<file path="config.mk">
export PLATFORM = asap7
export DESIGN_NAME = register
export DESIGN_NICKNAME = d
export VERILOG_FILES = /design/src/rtl/register.sv
export SDC_FILE = /design/constraint.sdc
export NUM_CORES = 1
export LEC_CHECK = 0
export BUFFER_PORTS_ARGS = -buffer_cell BUFx2_ASAP7_75t_R
export CAP_MARGIN = 20
export CORE_AREA = 2 2 6.1 6.3
export CORNER = WC
export CTS_BUF_LIST = BUFx4_ASAP7_75t_R BUFx8_ASAP7_75t_R
export CTS_CLUSTER_DIAMETER = 40
export CTS_CLUSTER_SIZE = 10
export DETAILED_ROUTE_END_ITERATION = 8
export DIE_AREA = 0 0 8.1 8.3
export GPL_TIMING_DRIVEN = 1
export PLACE_DENSITY_LB_ADDON = 0.15
export SYNTH_ARGS = -nofsm -noshare
export SYNTH_HDL_FRONTEND = slang
export SYNTH_SLANG_ARGS = --single-unit
</file>
<file path="constraint.sdc">
# times in ps, capacitances in fF
create_clock -name clk -period 640 [get_ports clk]
set_input_delay 64 -clock clk [delete_from_list [all_inputs] [get_ports clk]]
set_output_delay 64 -clock clk [all_outputs]
set_load 2 [all_outputs]
</file>
<file path="src/rtl/register.sv">
//------------------------------------------------------------------------------
// Module  : register
// Brief   : WIDTH-bit load-enabled storage register with zero/sign flags.
// Revision: 1.0
//------------------------------------------------------------------------------
`default_nettype none

module register #(
  parameter int               WIDTH       = 8,
  parameter logic [WIDTH-1:0] RESET_VALUE = '0
) (
  input  logic             clk,
  input  logic             reset,
  input  logic [WIDTH-1:0] data_in,
  input  logic             load,
  output logic [WIDTH-1:0] data_out,
  output logic             is_zero,
  output logic             is_negative
);

  logic [WIDTH-1:0] r_data;

  // Reset is active-low and wins over load.
  always_ff @(posedge clk) begin
    if (!reset) begin
      r_data <= RESET_VALUE;
    end else if (load) begin
      r_data <= data_in;
    end
  end

  assign data_out    = r_data;
  assign is_zero     = (r_data == '0);
  assign is_negative = r_data[WIDTH-1];

endmodule

`default_nettype wire

</file>
**Word level (Yosys, flattened, before mapping)**

Index checks and enable logic that the tools add are counted.

- Multiplexer cells: 0
- Bitwise logic cells: 0
- Divide/modulo/power cells: 0
- Reduce and logical (&&, ||, !) cells: 1
- $lt $le $gt $ge: 0
- Shift-type cells: 0
- Multipliers: 0
- $add $sub $neg: 0
- Equal/unequal tests: 0

Operators by type and width:

| cell | count |
|---|---|
| 8-bit zero test | 1 |

- Bits in registers: 8
- Input bits: 11
- Memories kept: 0
- RAM bits: 0
- Latch bits: 0
- Memory bits (read-only): 0
- Output and inout port bits: 10
- Word-level logic and storage cells: 2

**Logic depth before layout (Yosys ltp)**

- Depth after elaboration: 1
- Gate-level depth with buffers: 3
- Mapped depth without buffers: 2

**Worst setup path after synthesis**

OpenSTA, ideal clock, no wires.

- Path kind: register to output
- Start: register r_data[3], in the netlist data_out[3]
- End: output is_zero
- Arrival: 197.3 ps
- Buffers on the path: 0
- Path slack: 378.7 ps
- Required time: 576.0 ps
- Cell stages (with the launch flop): 3
- Path through: DFFHQNx1 > AND4x1 > AND5x2

- Longest elaborated chain between the ends: 1

RTL lines:

| item | RTL line | source |
|---|---|---|
| start: declaration | 21 | `logic [WIDTH-1:0] r_data;` |
| start signal: assignment | 28 | `r_data <= data_in;` |
| 8-bit zero test | 33 | `assign is_zero = (r_data == '0);` |
| end: declaration | 17 | `output logic is_zero,` |

Every way passes these cells.

**Worst setup path in the final report**

- Start: register r_data[2], in the netlist data_out[2]
- End: output is_zero

Same word-level chain as after synthesis.

==> summary.md <==
| Metric | Value |
|---|---|
| Status | finished clean |
| All-Layer GR Usage | 2.214% |
| Synthesized flop and latch total | 8 |
| CTS tree | done |
| CP arrival | 301 ps |
| Post-CTS Setup Inserts | 0 |
| Total power | 28.62 µW |
| Number of flip-flops in the largest register | 8 |
| CP Class | register to primary output |
| Initial core utilization | 34.78% |
| Largest area contributor in the netlist | DFFHQNx1 |
| WL final | 114 µm |
| ANT cells | 0 |
| Pin count of the biggest net entering global routing | 17 |
| Nets | 78 |
| Post-synth ARST share | 0% |
| Slew Limit Fails | 0 |
| Die W | 8.100 µm |
| Port bufs | 20 |
| Die Span Y | 8.300 µm |
| Total clock sinks | 8 |
| Global route overflow | 0 |
| Remaining antenna violation count | 0 |
| Tmin final | 364.8 ps |
| Yosys top cell area share | 41.45% |
| Vias in the first global route | 408 |
| Commonest cells in the netlist | 8 x AND2x2, 8 x DFFHQNx1, 8 x INVx1, 8 x NOR2x1, 8 x OA21x2 |
| RSZ-0062 raised after global routing | false |
| Post-synth top flop | DFFHQNx1 |
| Worst-path clk slew | 19 ps |
| Hpwl dp | 99 µm |
| Max Cap Viol | 0 |
| # hold bufs at CTS | 0 |
| Post-synthesis cell area | 5.628 µm² |
| CTS buffer count | 3 |
| Power density over cell area | 3609 nW/µm² |
| Synth area leaders | DFFHQNx1 41%, OA21x2 15%, AND2x2 12% |
| Latest clock arrival within the worst-skew pair | 65 ps |
| Final RePlAce weighted congestion | 0.4684 |
| Share of layout cells above drive strength 1 | 61.54% |
| Global-route wire length before repair | 179 µm |
| Synth Instances | 44 |
| Worst setup EP type | primary output |
| Crit share post-route | 56.99% |
| Average vias per placed instance | 4.084 |
| Wire per inst | 1.200 µm |
| Total negative setup slack | 0 ps |
| Row Count | 15 |
| Synth unique cells | 9 |
| Resized cells post-CTS | 0 |
| Layout fillers | 94 |
| Worst hold path type | input port to register |
| Clock buffer depth | 2 |
| Mean post-synth cell area | 0.1279 µm² |
| Synthesis-to-finish area growth | 40.93% |
| Slew Limit Headroom | 68.99% |
| H-tree Lvls | 1 |
| Iter 0 DRT Violations | 19 |
| Final setup skew | 0 ps |
| Worst slew pin tran | 99.24 ps |
| I/O pin cnt | 21 |
| CTS root buf | BUFx4 |
| Critical Path Source Type | register |
| P_leak | 0.09649 µW |
| Residual DRC count | 0 |
| Drt first pass iters | 2 |
| Full die area | 67.23 µm² |
| Max frequency | 2741 MHz |
| Core area | 16.18 µm² |
| Critical path data required time | 576 ps |
| Final hold violations | 0 |
| Vias | 388 |
| Crit Path Max Fanout | 3 |
| YS warnings | 1 |
| Final setup viols | 0 |
| Seq/Total Area, Yosys | 41.45% |
| Worst vdd ir | 0.0009842 V |
| Synth Net Count | 55 |
cell families after synthesis:
family	share of synthesized area, %
buffers and inverters	12.18
DFF	41.45
AOI/OAI and AO/OA	14.51
and+or+nand+nor	31.87
final timing paths:
| path | startpoint | to | slack, ps | depth (start not counted) |
|---|---|---|---|---|
| setup reg to reg | data_out[5] | data_out[5] | 473 | 2 |
| setup / recovery | data_out[2] | is_zero | 275 | 3 |
| hold reg to reg | data_out[1] | data_out[1] | 115 | 2 |
| hold / removal | reset | data_out[5] | 44 | 2 |
metrics by stage:
step	cells	util, %	setup WS, ps	area, µm²	hold slack (ps)
after detailed placement	92	47.12	344.9	7.625	115.2
after global placement	92	47.12	345.3	7.625	114.6
after CTS	95	49.01	272.4	7.932	45.07
final	95	49.01	275.2	7.932	43.57
after global routing	95	49.01	265.9	7.932	43.47
after floorplan	44	-	378.7	5.628	68.97
final cells by class:
class                      count  area (µm²)  area share (%)
sequential                     8       2.333           29.41
tap                           30      0.8748           11.03
clock buffer                   3      0.3062           3.860
timing repair buffer          20       1.458           18.38
multi-input combinational     26       2.610           32.90
inverter                       8      0.3499           4.412
layout by cell type, fill, tap and decap left out, drive strengths merged:
master / instances
AND2: 8
AND4: 1
AND5: 1
BUF: 23
DFFHQN: 8
INV: 8
NOR2: 8
OA21: 8
metal layers:
metal  share of wire [%]  vias to the layer above  GRT usage [%]  wire (µm)
M4                    11                       13          1.260         13
M5                    14                        0          2.738         16
M2                    38                      172          3.788         43
M7                     0                        -              0          0
M6                     0                        0              0          0
M1                     -                      177              -          -
M3                    34                       26          3.435         39
critical path, cell delays in order (launching register included):
cell	delay (ps)
DFFHQNx1	88
AND4x1	54
AND5x2	60
BUFx2	33
power by group:
part | switching [µW] | internal (µW) | total, µW | leakage [µW]
registers | 0.625 | 12.4 | 13.0 | 0.0220
logic | 2.19 | 3.10 | 5.35 | 0.0696
clock network | 3.68 | 6.55 | 10.2 | 0.00495
total | 6.49 | 22.0 | 28.6 | 0.0965
Note: power is estimated with default switching activity, not from simulation.
